===== src/rtl/seq_det_prog.sv =====
`default_nettype none
// ============================================================================
// Module   : seq_det_prog
// Purpose  : Programmable serial sequence detector. A pattern of 1..MAXLEN
//            bits is loaded at run time. The MSB-first DIN stream is shifted
//            into a history register, and MATCH pulses for one cycle after
//            the final pattern bit arrives. Overlapping matches can be
//            enabled or disabled.
// Options  : define SEQ_DET_CNT_EN to build the saturating match counter
//            (COUNT). When it is undefined, COUNT is tied to zero and no
//            counter flops exist.
// Revision : 1.0 - initial release
// ============================================================================
module seq_det_prog #(
  parameter int MAXLEN = 16,  // maximum pattern length, 2..32
  parameter int LENW   = 5,   // width of LEN; must hold MAXLEN
  parameter int CNTW   = 8    // match counter width
) (
  input  logic              CLK,
  input  logic              RST,
  input  logic              CLR,
  input  logic              LOAD,
  input  logic [MAXLEN-1:0] PAT,
  input  logic [LENW-1:0]   LEN,
  input  logic              OVERLAP,
  input  logic              DIN,
  input  logic              DVALID,
  output logic              MATCH,
  output logic              ERR,
  output logic              ARMED,
  output logic [CNTW-1:0]   COUNT
);

  localparam logic [LENW-1:0] MAXLEN_L = LENW'(MAXLEN);

  typedef enum logic [0:0] {
    ST_UNCFG = 1'b0,
    ST_RUN   = 1'b1
  } state_t;

  state_t            state, state_next;
  logic [MAXLEN-1:0] hist, hist_next;
  logic [MAXLEN-1:0] pat_reg, pat_next;
  logic [LENW-1:0]   len_reg, len_next;
  logic [LENW-1:0]   fill, fill_next;
  logic              match_reg, match_next;
  logic              err_reg, err_next;

  logic              len_legal;
  logic [MAXLEN-1:0] len_mask;
  logic [MAXLEN-1:0] hist_shift;
  logic [LENW-1:0]   fill_inc;
  logic              consume;
  logic              hit;

  // A LOAD is only accepted when 1 <= LEN <= MAXLEN.
  assign len_legal = (LEN != '0) && (LEN <= MAXLEN_L);

  // Mask covering the LEN_reg least significant history bits. Only these
  // bits take part in the comparison.
  for (genvar i = 0; i < MAXLEN; i++) begin : g_mask
    assign len_mask[i] = (len_reg > LENW'(i));
  end

  // The history as it would be after consuming DIN. The newest bit is the LSB.
  assign hist_shift = {hist[MAXLEN-2:0], DIN};

  // Fill count after consuming DIN. It saturates at MAXLEN.
  assign fill_inc = (fill == MAXLEN_L) ? fill : fill + 1'b1;

  // A bit is consumed only in RUN, with DVALID set, and when neither CLR nor
  // LOAD claims the cycle.
  assign consume = (state == ST_RUN) && DVALID && !CLR && !LOAD;

  // A hit needs enough fresh bits, and the newest LEN bits must equal the
  // pattern. Requiring fill >= LEN keeps stale history bits out of the match.
  assign hit = consume && (fill_inc >= len_reg) &&
               (((hist_shift ^ pat_reg) & len_mask) == '0);

  // State, configuration and history registers with asynchronous reset.
  always_ff @(posedge CLK or posedge RST) begin
    if (RST) begin
      state     <= ST_UNCFG;
      hist      <= '0;
      pat_reg   <= '0;
      len_reg   <= '0;
      fill      <= '0;
      match_reg <= 1'b0;
      err_reg   <= 1'b0;
    end else begin
      state     <= state_next;
      hist      <= hist_next;
      pat_reg   <= pat_next;
      len_reg   <= len_next;
      fill      <= fill_next;
      match_reg <= match_next;
      err_reg   <= err_next;
    end
  end

  // Next-state and datapath decode. Priority order is CLR, then LOAD, then DVALID.
  always_comb begin
    state_next = state;
    hist_next  = hist;
    pat_next   = pat_reg;
    len_next   = len_reg;
    fill_next  = fill;
    match_next = 1'b0;
    err_next   = 1'b0;

    if (CLR) begin
      // Clear the stream state and keep the configuration.
      hist_next = '0;
      fill_next = '0;
    end else if (LOAD) begin
      if (len_legal) begin
        pat_next   = PAT;
        len_next   = LEN;
        hist_next  = '0;
        fill_next  = '0;
        state_next = ST_RUN;
      end else begin
        // An illegal length only raises ERR. Nothing else changes.
        err_next = 1'b1;
      end
    end else begin
      case (state)
        ST_UNCFG: begin
          // No pattern is loaded yet, so DIN is ignored.
        end
        ST_RUN: begin
          if (DVALID) begin
            hist_next  = hist_shift;
            // In non-overlapping mode a hit restarts the fill, so the next
            // match needs LEN fresh bits.
            fill_next  = (hit && !OVERLAP) ? '0 : fill_inc;
            match_next = hit;
          end
        end
        default: state_next = ST_UNCFG;
      endcase
    end
  end

  assign MATCH = match_reg;
  assign ERR   = err_reg;
  assign ARMED = (state == ST_RUN);

`ifdef SEQ_DET_CNT_EN
  logic [CNTW-1:0] count_reg;

  // Saturating hit counter. CLR zeroes it; LOAD leaves it unchanged.
  always_ff @(posedge CLK or posedge RST) begin
    if (RST) begin
      count_reg <= '0;
    end else if (CLR) begin
      count_reg <= '0;
    end else if (hit && (count_reg != '1)) begin
      count_reg <= count_reg + 1'b1;
    end
  end

  assign COUNT = count_reg;
`else
  assign COUNT = '0;
`endif

endmodule
`default_nettype wire


===== config.mk =====
export PLATFORM = asap7
export DESIGN_NAME = seq_det_prog
export DESIGN_NICKNAME = d
export VERILOG_FILES = /design/src/rtl/seq_det_prog.sv
export SDC_FILE = /design/constraint.sdc
export NUM_CORES = 1
export LEC_CHECK = 0
export CORE_UTILIZATION = 65
export CORNER = BC
export CTS_BUF_LIST = BUFx4_ASAP7_75t_R BUFx8_ASAP7_75t_R
export DETAILED_ROUTE_END_ITERATION = 8
export DONT_BUFFER_PORTS = 1
export PLACE_DENSITY = 0.87
export RECOVER_POWER = 25
export SLEW_MARGIN = 20
export SYNTH_ARGS = -nofsm -noshare
export SYNTH_HDL_FRONTEND = slang
export SYNTH_SLANG_ARGS = --single-unit

===== constraint.sdc =====
# times in ps, capacitances in fF
create_clock -name CLK -period 395 [get_ports CLK]
set_input_delay 79 -clock CLK [delete_from_list [all_inputs] [get_ports CLK]]
set_output_delay 79 -clock CLK [all_outputs]
set_load 2 [all_outputs]

## Word level (Yosys, flattened, before mapping)

Index checks and enable logic that the tools add are counted.

- Add/subtract/negate cells: 1
- Multiply operators: 0
- Div/mod/pow operators: 0
- Order comparisons: 18
- Equal/unequal tests: 2
- Shift-type cells: 0
- Multiplexer cells: 19
- Bitwise gates (word level): 3
- Reduce and logical (&&, ||, !) cells: 16

Operators with widths:

| cell | number |
|---|---|
| two-way mux 15 bit | 5 |
| > comparator 5 x 4 -> 1 bit, second input constant | 8 |
| two-way mux 5 bit | 7 |
| > comparator 5 x 3 -> 1 bit, second input constant | 4 |
| bitwise AND 16 bit | 1 |
| zero test 16 bit | 1 |
| bitwise XOR 16 bit | 1 |
| > comparator 5 x 1 -> 1 bit, second input constant | 2 |
| > comparator 5 x 2 -> 1 bit, second input constant | 2 |
| logical AND 1 bit | 7 |
| two-way mux 1 bit | 7 |
| AND reduction 3 bit | 2 |
| nonzero test 3 bit | 2 |
| adder 5 x 1 -> 5 bit, second input constant | 1 |
| == test 5 bit, second input constant | 1 |
| >= comparator 5 bit | 1 |
| <= comparator 5 bit, second input constant | 1 |
| nonzero test 5 bit | 1 |
| zero test 1 bit | 3 |
| inequality test 3 x 2 -> 1 bit, second input constant | 1 |
| NOT 1 bit | 1 |

- Register bits after elaboration: 44
- Latch bits: 0
- Memory bits (writable): 0
- Bits in read-only memories: 0
- Memories kept: 0

## Logic depth before layout (Yosys ltp)

Gate-level depths: netlist of run 1.

- Word-level depth: 11
- Gate-level depth with buffers: 7

## Least setup slack after synthesis of run 1

No wires, ideal clock.

- Path kind: input to register
- Start: in LEN[3]
- End: reg pat_reg[7]
- Setup time: 14.7 ps
- Arrival time: 213.7 ps
- Required time: 380.3 ps
- Slack: 166.6 ps
- Stages: 7
- Cell sequence: OR4x1 -> XNOR2x1 -> OR3x1 -> BUFx3 -> BUFx4f -> NAND2x1 -> OA21x2

- Word-level cells in the longest chain between the ends: 3
- Elaborated cells between the ends (all ways): 4
- Classes of those cells: order compare: 1; reduce/logical: 3

Ends and longest elaborated chain:

| item | RTL line | source |
|---|---|---|
| from (decl) | 24 | `input logic [LENW-1:0] LEN,` |
| <= comparator 5 bit or nonzero test 5 bit (tied branches) | 57 | `assign len_legal = (LEN != '0) && (LEN <= MAXLEN_L);` |
| logical AND 1 bit (*) | 57 |  |
| AND reduction 3 bit (no line) (*) | -- |  |
| to (signal assigned) | 93 | `pat_reg <= pat_next;` |
| to (decl) | 43 | `logic [MAXLEN-1:0] pat_reg, pat_next;` |

Every way passes the cells marked *; elsewhere a longest branch is shown, timed or not.
A chain may end at the register's enable or synchronous reset.

## Worst setup path in the final report of run 1

- Start: in LEN[3]
- End: reg fill[3]

- Word-level cells in the longest chain between the ends: 4
- Elaborated cells between the ends (all ways): 5
- Classes of those cells: order compare: 1; eq/ne: 1; reduce/logical: 3

Ends and longest elaborated chain:

| item | RTL line | source |
|---|---|---|
| <= comparator 5 bit or nonzero test 5 bit (tied branches) | 57 |  |
| logical AND 1 bit (*) | 57 |  |
| inequality test 3 x 2 -> 1 bit (no line) (*) | -- |  |
| AND reduction 3 bit (no line) (*) | -- |  |
| to (signal assigned) | 95 | `fill <= fill_next;` |
| to (decl) | 45 | `logic [LENW-1:0] fill, fill_next;` |

Marked as above.

==> impl_metrics.yaml, run 1 <==
sta:
  skew_ps: 2.24
  period_share_pct: 60.7
  finalSetupTns_ps: 0
  tightest_slew_ps: 156
  fmax_mhz: 4170
  hold_viol: 0
  fin_ws_ps: 155
  rsz0062_at_grt: "no"
  min_period_ps: 240
  drv_slew: 0
  slew_headroom_pct: 51.2
  setup_viol: 0
logic_synthesis:
  ys_warn_count: 1
  synthFlopType: "DFFASRHQNx1"
  seq_area_frac_synth_pct: 42.7
  synth_most_common_cell: "DFFASRHQNx1"
  synth_area_um2: 39.1
  synth_seq_cells: 44
  synth_top_area_share_pct: 42.7
  ys_async_sr_fraction_pct: 100
  ys_top_cells_by_area: "DFFASRHQNx1 (43%), OA21x2 (7.6%), OAI22x1 (6.3%), NAND2x1 (6.3%), XNOR2x2 (5.3%)"
  synthCells: 250
  yosysTopAreaCell: "DFFASRHQNx1"
  synth.top_cells.by_count: "DFFASRHQNx1 (44), OA21x2 (29), NAND2x1 (28), OAI22x1 (17)"
  synthDistinctLibCells: 38
  avgSynthCellArea_um2: 0.156
clocking:
  clockBufferDepth: 2
  postCtsSetupBuffers: 0
  hold_buffers: 0
  clkTransAtPathRegs_ps: 18
  cts_sinks: 44
  htree_levels: 2
  insertion_delay_ps: 42
  root_buffer: "BUFx4"
  cts_tree: "done"
  ctsResizeCount: 0
  cts_buffers: 5
detailed_routing:
  wl_m2_um: 212
  vias: 2410
  drc: 0
  post_drt_wl_per_cell_um: 1.78
  first_iter_violations: 70
  dr.pass1.iters: 4
  drt_wl_total_um: 607
  wl_m3_um: 300
  ant_nets: 0
  vias_per_cell: 7.07
  wl_m4_um: 65
cells_and_area:
  largest_register_ffs: 16
  diodes: 0
  drive_gt1_share_pct: 27.0
  nets: 313
  post_layout_nonfiller_instances: 341
  synthToLayoutAreaGrowth_pct: 5.82
worst_hold_path:
  worstHoldStart: "LOAD"
  hp-class: "in2reg"
job:
  max_cap_viol_count: 0
pwr:
  p_seq_share_pct: 47.5
  internal_power_mw: 0.241
  irDropWorstVdd_uv: 2060
  switching_share_pct: 33.4
  combPwrFrac_pct: 28.2
  p_switching_mw: 0.121
  p_clk_share_pct: 24.3
  power_density_mw_per_mm2: 8750
  power_leakage_nw: 19.3
place:
  numPortBuffers: 0
  dp_hpwl_um: 448
  pre_cts_ws_ps: 112
  dp.cells: 334
  gp_congestion: 0.534
outcome:
  status: "completed"
critical_path:
  crit_start: "LEN[3]"
  critical_path_class: "in2reg"
  critPathMaxFanout: 18
  cp-end-kind: "flip-flop"
  startpoint_type: "input port"
  cp.arrival_ps: 268
  r2r-start: "len_reg[4]"
  crit_required_ps: 423
global_route:
  overflow: 0
  grt_pass1_vias: 2225
  grt_max_degree: 45
  gr-usage-all-layers_pct: 8.12
  grt_first_pass_wirelength_um: 1020
floorplan:
  initial_utilization_pct: 67.0
  die_w_um: 9.75
  io_pins: 39
  rows: 28
  design.core.area_um2: 58.4
  die_h_um: 9.75
  die-area_um2: 95.1
## layer usage
layer / share of wire (%) / GRT usage [%] / vias to the layer above
M2: 35 / 18.6 / 1298
M7: 0 / 0 / -
M4: 11 / 2.40 / 35
M1: - / - / 881
M3: 49 / 15.7 / 196
M6: 0 / 0 / 0
M5: 4.8 / 3.03 / 0
## final cells by class
class                      instances  area (um^2)
timing repair buffer               4        0.335
sequential                        44         16.7
inverter                          14        0.627
clock buffer                       6        0.612
clock inverter                     1       0.0583
fill                             291         17.0
tie                               52         2.27
tap                               56         1.63
multi-input combinational        164         19.1
## power by group through the flow
stage               Clock (mW)  Sequential, mW  Combinational (mW)
CTS                     0.0884           0.172               0.102
global placement             0           0.175               0.100
finish                  0.0879           0.172               0.102
floorplan                    0           0.162               0.115
global route            0.0928           0.173               0.106
detailed placement           0           0.175               0.101
## placed cells by master, fill, tap and decap left out, types with 5 or more instances in the layout
cell         synthesis  routed
XNOR2x1              5       5
OR3x1                9       9
AND4x1               5       5
OA21x2              29      29
OR4x1                7       7
AND3x1               9       9
BUFx4                0       6
NAND2x1             28      28
OAI22x1             17      17
DFFASRHQNx1         44      44
INVx1               13      13
TIELOx1              1       8
TIEHIx1              1      44
OA211x2              8       8
XNOR2x2             13      13
## final timing paths
| check | depth (start not counted) | slack [ps] | to |
|---|---|---|---|
| worst min-delay path | 1 | 32 | ERR |
| worst max-delay path | 6 | 155 | fill[3] |
| worst max register to register | 6 | 166 | fill[1] |
| worst min register to register | 1 | 41 | hist[14] |
| max in group asynchronous | 2 | 302 | MATCH |
| min in group asynchronous | 2 | 67 | pat_reg[6] |
## worst max-delay path, cell delays in order
cell and delay [ps]:
OR4x1 31, XNOR2x1 16, NOR2x1 10, OR3x1 75, OA211x2 49, OAI21x1 6
## metrics by stage
step | cell area (um^2) | utilization (%) | power (mW) | hold slack, ps
after detailed placement | 40.7 | 69.7 | 0.277 | 41.1
after global routing | 41.4 | 70.9 | 0.372 | 31.4
after CTS | 41.4 | 70.9 | 0.362 | 32.4
after floorplan | 41.3 | - | 0.277 | 38.7
after global placement | 40.7 | 69.7 | 0.276 | 40.1
final | 41.4 | 70.9 | 0.362 | 32.3
## logic make-up (layout without fill, tap and decap cells)
group / count (synthesis) / after routing / share of synthesized area, %
other: 2 / 52 / 0.224
DFF: 44 / 44 / 42.7
buffers and inverters: 40 / 25 / 8.13
adders and majority gates: 1 / 1 / 0.336
xor gates and xnor gates: 21 / 21 / 8.84
AOI/OAI and AO/OA: 73 / 73 / 22.4
and+or+nand+nor: 69 / 69 / 17.4
(Power assumes the default switching activity.)
==> inputs of run 2 (changes only) <==
--- a/config.mk
+++ b/config.mk
@@ -5,12 +5,12 @@
 export SDC_FILE = /design/constraint.sdc
 export NUM_CORES = 1
 export LEC_CHECK = 0
-export CORE_UTILIZATION = 65
+export CORE_UTILIZATION = 59
 export CORNER = BC
 export CTS_BUF_LIST = BUFx4_ASAP7_75t_R BUFx8_ASAP7_75t_R
 export DETAILED_ROUTE_END_ITERATION = 8
 export DONT_BUFFER_PORTS = 1
-export PLACE_DENSITY = 0.87
+export PLACE_DENSITY = 0.83
 export RECOVER_POWER = 25
 export SLEW_MARGIN = 20
 export SYNTH_ARGS = -nofsm -noshare
==> constraint.sdc (replaced) <==
# times in ps, capacitances in fF
create_clock -name CLK -period 205 [get_ports CLK]
set_input_delay 41 -clock CLK [delete_from_list [all_inputs] [get_ports CLK]]
set_output_delay 41 -clock CLK [all_outputs]
set_load 2 [all_outputs]
==> run 2 against run 1 <==
Via count is 10% higher. Cell area increased by 11%. Critical path depth unchanged. Utilization up 1.7 points. Die area up 8.0%. Worst setup slack worse by 150 ps. Hold slack lost 23 ps. Sequential power rose by 81%. Clock-buffer cell count unchanged. First-iteration DRC count fell by 26%. Largest power group unchanged. Highest routed layer unchanged.
==> impl_metrics.yaml, run 2 (synthesis results as in run 1) <==
critical_path:
  crit_cells: 6
  r2r-start: "len_reg[2]"
  startpoint_type: "flip-flop"
  path_common_cell: "OA211x2"
  critPathMaxFanout: 9
  endpoint: "fill[3]"
  worstPathCellList: "AND3x1 > OA211x2 > OA211x2 > OA22x2 > AND5x2 > OAI21x1"
  cp-end-kind: "flip-flop"
  cp.arrival_ps: 229
  rr_endpoint: "fill[3]"
  cpLargestDelayFamily: "compound AO/OA/AOI/OAI gates"
  crit_required_ps: 235
  slowest_delay_ps: 62
  crit_start: "len_reg[2]"
  ff2ff_path_depth: 6
  critPathSlowestCell: "DFFASRHQNx1"
  cp_num_buf_inv: 0
  critical_path_class: "reg2reg"
  r2r_slack_ps: 6
sta:
  fmax_mhz: 5020
  drv_slew: 0
  rsz0062_at_grt: "no"
  slew_headroom_pct: 54.7
  finalSetupTns_ps: 0
  min_period_ps: 199
  hold_viol: 0
  tightest_slew_ps: 145
  setup_viol: 0
  period_share_pct: 97.3
  fin_ws_ps: 5.64
  skew_ps: 2.88
detailed_routing:
  dr.pass1.iters: 4
  ant_nets: 0
  vias_per_cell: 6.76
  vias: 2655
  first_iter_violations: 52
  drt_wl_total_um: 669
  drc: 0
  post_drt_wl_per_cell_um: 1.70
clocking:
  clkTransAtPathRegs_ps: 21
  cts_buffers: 5
  clockBufferDepth: 2
  htree_levels: 2
  insertion_delay_ps: 43
  cts_tree: "done"
  root_buffer: "BUFx4"
  cts_sinks: 44
place:
  pre_cts_ws_ps: 5.18
  gp_congestion: 0.547
  numPortBuffers: 0
  dp_hpwl_um: 490
pwr:
  irDropWorstVdd_uv: 4720
  totalPowerFinal_mw: 0.768
  power_density_mw_per_mm2: 16700
  p_clk_share_pct: 25.8
  power_leakage_nw: 24.0
  p_switching_mw: 0.256
  switching_share_pct: 33.4
  p_seq_share_pct: 40.7
  internal_power_mw: 0.511
  combPwrFrac_pct: 33.5
cells_and_area:
  diodes: 0
  synthToLayoutAreaGrowth_pct: 17.7
  largest_register_ffs: 16
  final_cell_mix: "DFFASRHQNx1 (44), TIEHIx1 (44), OA21x2 (29)"
  drive_gt1_share_pct: 37.9
  nFillCells: 320
  nets: 362
floorplan:
  design.core.area_um2: 63.4
  die_w_um: 10.1
  die-area_um2: 103
  rows: 29
  die_h_um: 10.1
  io_pins: 39
  initial_utilization_pct: 61.6
global_route:
  gr-usage-all-layers_pct: 8.26
  grt_first_pass_wirelength_um: 1080
  overflow: 0
  grt_max_degree: 45
  grt_pass1_vias: 2400
outcome:
  status: "completed"
job:
  max_cap_viol_count: 0
worst_hold_path:
  hp-class: "in2reg"
==> run 2: cell count changes in the layout (fill, tap and decap cells not counted) <==
| cell | before | now |
|---|---|---|
| BUFx2 | 1 | 25 |
| BUFx3 | 3 | 20 |
| BUFx4 | 6 | 5 |
| BUFx6f | 0 | 8 |
| BUFx8 | 0 | 1 |
| INVx2 | 2 | 1 |
| INVx3 | 0 | 1 |
| INVx5 | 0 | 1 |
==> run 2: how the worst min path moves through the flow <==
stage,cells after the start,start,slack (ps),to
5_1_grt,2,PAT[12],9,pat_reg[12]
3_3_place_gp,1,hist[14],40,hist[14]
2_1_floorplan,1,hist[14],39,hist[14]
3_5_place_dp,1,LOAD,40,ERR
6_report,2,PAT[12],9,pat_reg[12]
4_1_cts,1,LEN[4],0.3,len_reg[4]
==> run 2: what timing repair did <==
item                       in CTS  in global routing
setup endpoints to repair       0                  2
setup buffers                   0                  4
hold buffers                   23                  1
hold endpoints to repair       22                  1
resized for setup               0                  0
==> run 2: area by class of cell <==
| cell class | instances | area, um^2 | area share [%] |
|---|---|---|---|
| Multi-Input combinational cell | 164 | 19.1 | 41.6 |
| Sequential cell | 44 | 16.7 | 36.2 |
| Timing Repair Buffer | 53 | 4.74 | 10.3 |
| Tie cell | 52 | 2.27 | 4.94 |
| Tap cell | 58 | 1.69 | 3.68 |
| Clock buffer | 6 | 0.685 | 1.49 |
| Inverter | 14 | 0.627 | 1.36 |
| Clock inverter | 2 | 0.175 | 0.380 |
==> run 2: power by group through the flow <==
stage | Sequential [mW] | Clock [mW] | Combinational (mW)
2_1_floorplan | 0.312 | 0 | 0.222
3_3_place_gp | 0.321 | 0 | 0.234
3_5_place_dp | 0.321 | 0 | 0.235
4_1_cts | 0.314 | 0.202 | 0.246
5_1_grt | 0.314 | 0.211 | 0.266
6_report | 0.312 | 0.198 | 0.257
==> run 2: metal layers <==
| layer | routed length [um] | GRT usage, % | vias to the layer above |
|---|---|---|---|
| M7 | 0 | 0 | - |
| M6 | 0 | 0 | 0 |
| M5 | 31 | 2.96 | 0 |
| M4 | 65 | 2.31 | 30 |
| M3 | 344 | 16.7 | 167 |
| M2 | 228 | 18.4 | 1479 |
| M1 | - | - | 979 |
==> run 2: per-stage QoR <==
step	utilization, %	cell area [um^2]	hold WS, ps	cells
floorplan	-	41.3	38.7	300
global placement	67.9	43.1	39.6	357
detailed placement	67.9	43.1	40.3	357
CTS	71.9	45.6	0.318	388
global route	72.6	46.0	8.58	393
finish	72.6	46.0	9.38	393
==> inputs of run 3 (changes only) <==
==> constraint.sdc (replaced) <==
# times in ps, capacitances in fF
create_clock -name CLK -period 165 [get_ports CLK]
set_input_delay 33 -clock CLK [delete_from_list [all_inputs] [get_ports CLK]]
set_output_delay 33 -clock CLK [all_outputs]
set_load 2 [all_outputs]
==> run 3 against run 2 <==
The run now ends with negative setup slack unresolved. Combinational power up 50%. Final cell count up 12%. Sequential power up 21%. Register-to-register slack worse by 39 ps. Sequential share of layout area down 3.0 points. Clock skew down 0.14 ps. Worst setup slack worse by 39 ps. Die area unchanged. Cell area up 8.9%. Wire length up 16%. Sequential cell count unchanged.
==> impl_metrics.yaml, run 3 (synthesis results as in run 1) <==
critical_path:
  critPathSlowestCell: "DFFASRHQNx1"
  worstPathCellList: "BUFx6f > AND3x1 > OA211x2 > OA211x2 > OA22x2 > AND5x2 > OAI21x1"
  startpoint_type: "flip-flop"
  critPathMaxFanout: 9
  crit_required_ps: 194
  path_common_cell: "OA211x2"
  cp.arrival_ps: 228
  slowest_delay_ps: 48
  cp-end-kind: "flip-flop"
  critical_path_class: "reg2reg"
clocking:
  cts_sinks: 44
  clockBufferDepth: 2
  clkTransAtPathRegs_ps: 20
  insertion_delay_ps: 43
  cts_buffers: 5
  cts_tree: "done"
  root_buffer: "BUFx4"
  htree_levels: 2
cells_and_area:
  final_core_util_pct: 79.0
  final_cell_area_um2: 50.1
  largest_register_ffs: 16
  diodes: 0
  synthToLayoutAreaGrowth_pct: 28.2
  nets: 408
  layout_commonest_cell: "BUFx3"
  final_cell_mix: "BUFx3 (64), DFFASRHQNx1 (44), TIEHIx1 (44)"
  drive_gt1_share_pct: 45.7
global_route:
  grt_first_pass_wirelength_um: 1270
  overflow: 0
  grt_max_degree: 45
  grt_pass1_vias: 2767
  gr-usage-all-layers_pct: 9.73
outcome:
  status: "finished with violations"
  violations: "negative setup slack"
detailed_routing:
  post_drt_wl_per_cell_um: 1.77
  vias: 2896
  wl_m2_um: 249
  vias_per_cell: 6.60
  drt_wl_total_um: 779
  dr.pass1.iters: 4
  wl_m3_um: 412
  first_iter_violations: 46
  ant_nets: 0
  wl_m4_um: 83
  drc: 0
floorplan:
  design.core.area_um2: 63.4
  die_h_um: 10.1
  initial_utilization_pct: 61.6
  die_w_um: 10.1
  rows: 29
  io_pins: 39
  die-area_um2: 103
sta:
  fmax_mhz: 5040
  skew_ps: 2.74
  period_share_pct: 120
  tightest_slew_ps: 139
  setup_viol: 7
  rsz0062_at_grt: "yes"
  hold_viol: 0
  min_period_ps: 198
  slew_headroom_pct: 56.5
  drv_slew: 0
  fin_ws_ps: -33.4
  worst_hold_slack_ps: 1.70
pwr:
  switching_share_pct: 32.7
  combPwrFrac_pct: 38.4
  power_density_mw_per_mm2: 20000
  p_seq_share_pct: 37.7
  irDropWorstVdd_uv: 5460
  internal_power_mw: 0.675
  p_switching_mw: 0.328
  power_leakage_nw: 29.2
  totalPowerFinal_mw: 1.00
  p_clk_share_pct: 23.9
place:
  dp_hpwl_um: 556
  gp_congestion: 0.566
  placed_area_um2: 46.6
  numPortBuffers: 0
job:
  max_cap_viol_count: 0
worst_hold_path:
  hp-class: "in2reg"
-- run 3: cell count changes in the layout (fill, tap and decap cells not counted) --
cell,delta
OR3x1,-1
OR3x2,+1
BUFx8,-1
BUFx4,+2
BUFx6f,+2
INVx3,-1
BUFx3,+44
-- run 3: worst max-delay path, delay by kind of cell (launching register included) --
family | cells | cell delay [ps]
simple gates | 2 | 31
compound gates | 4 | 84
buf+inv | 1 | 19
flops | 1 | 48
-- run 3: worst paths after layout --
check	start	slack, ps	to	cells after the start
setup / recovery	len_reg[1]	-33	fill[1]	7
hold / removal	PAT[3]	2	pat_reg[3]	2
setup reg to reg	len_reg[1]	-33	fill[1]	7
hold reg to reg	hist[14]	40	hist[14]	1
max in group asynchronous	RST	120	MATCH	2
min in group asynchronous	RST	20	pat_reg[9]	2
-- run 3: power groups by stage --
stage	combinational [mW]	clock, mW	sequential, mW
2_1_floorplan	0.280	0	0.388
5_1_grt	0.399	0.249	0.380
6_report	0.386	0.240	0.378
3_3_place_gp	0.351	0	0.385
3_5_place_dp	0.355	0	0.387
4_1_cts	0.379	0.240	0.378
-- run 3: area by class of cell --
type,instances,area [um^2]
tie cells,52,2.27
multi-input cells,164,19.2
inverters,14,0.627
well taps,58,1.69
repair buffers,99,8.88
clock inverters,1,0.102
clock buffers,7,0.714
flip-flops and latches,44,16.7
fillers,245,13.3
-- run 3: timing repair --
| item | in CTS | in global routing |
|---|---|---|
| endpoints found under the hold margin | 23 | 0 |
| endpoints found under the setup margin | 20 | 21 |
| pin swaps | 4 | 16 |
| gates cloned | 1 | 0 |
| gates resized for setup | 4 | 1 |
| hold buffers | 24 | 0 |
| setup buffers | 4 | 5 |
-- run 3: stage by stage --
| step | setup WS, ps | std cells | TNS, ps |
|---|---|---|---|
| after floorplan | -24.2 | 300 | -445 |
| after global placement | -25.0 | 397 | -667 |
| after detailed placement | -26.1 | 397 | -676 |
| after CTS | -28.7 | 434 | -165 |
| after global routing | -36.3 | 439 | -227 |
| final | -33.4 | 439 | -190 |
-- run 3: metal layers --
metal | GRT usage [%] | share of wire, %
M2 | 21.2 | 32
M3 | 20.7 | 53
M4 | 2.47 | 11
M5 | 2.83 | 4.2
M6 | 0 | 0
M7 | 0 | 0
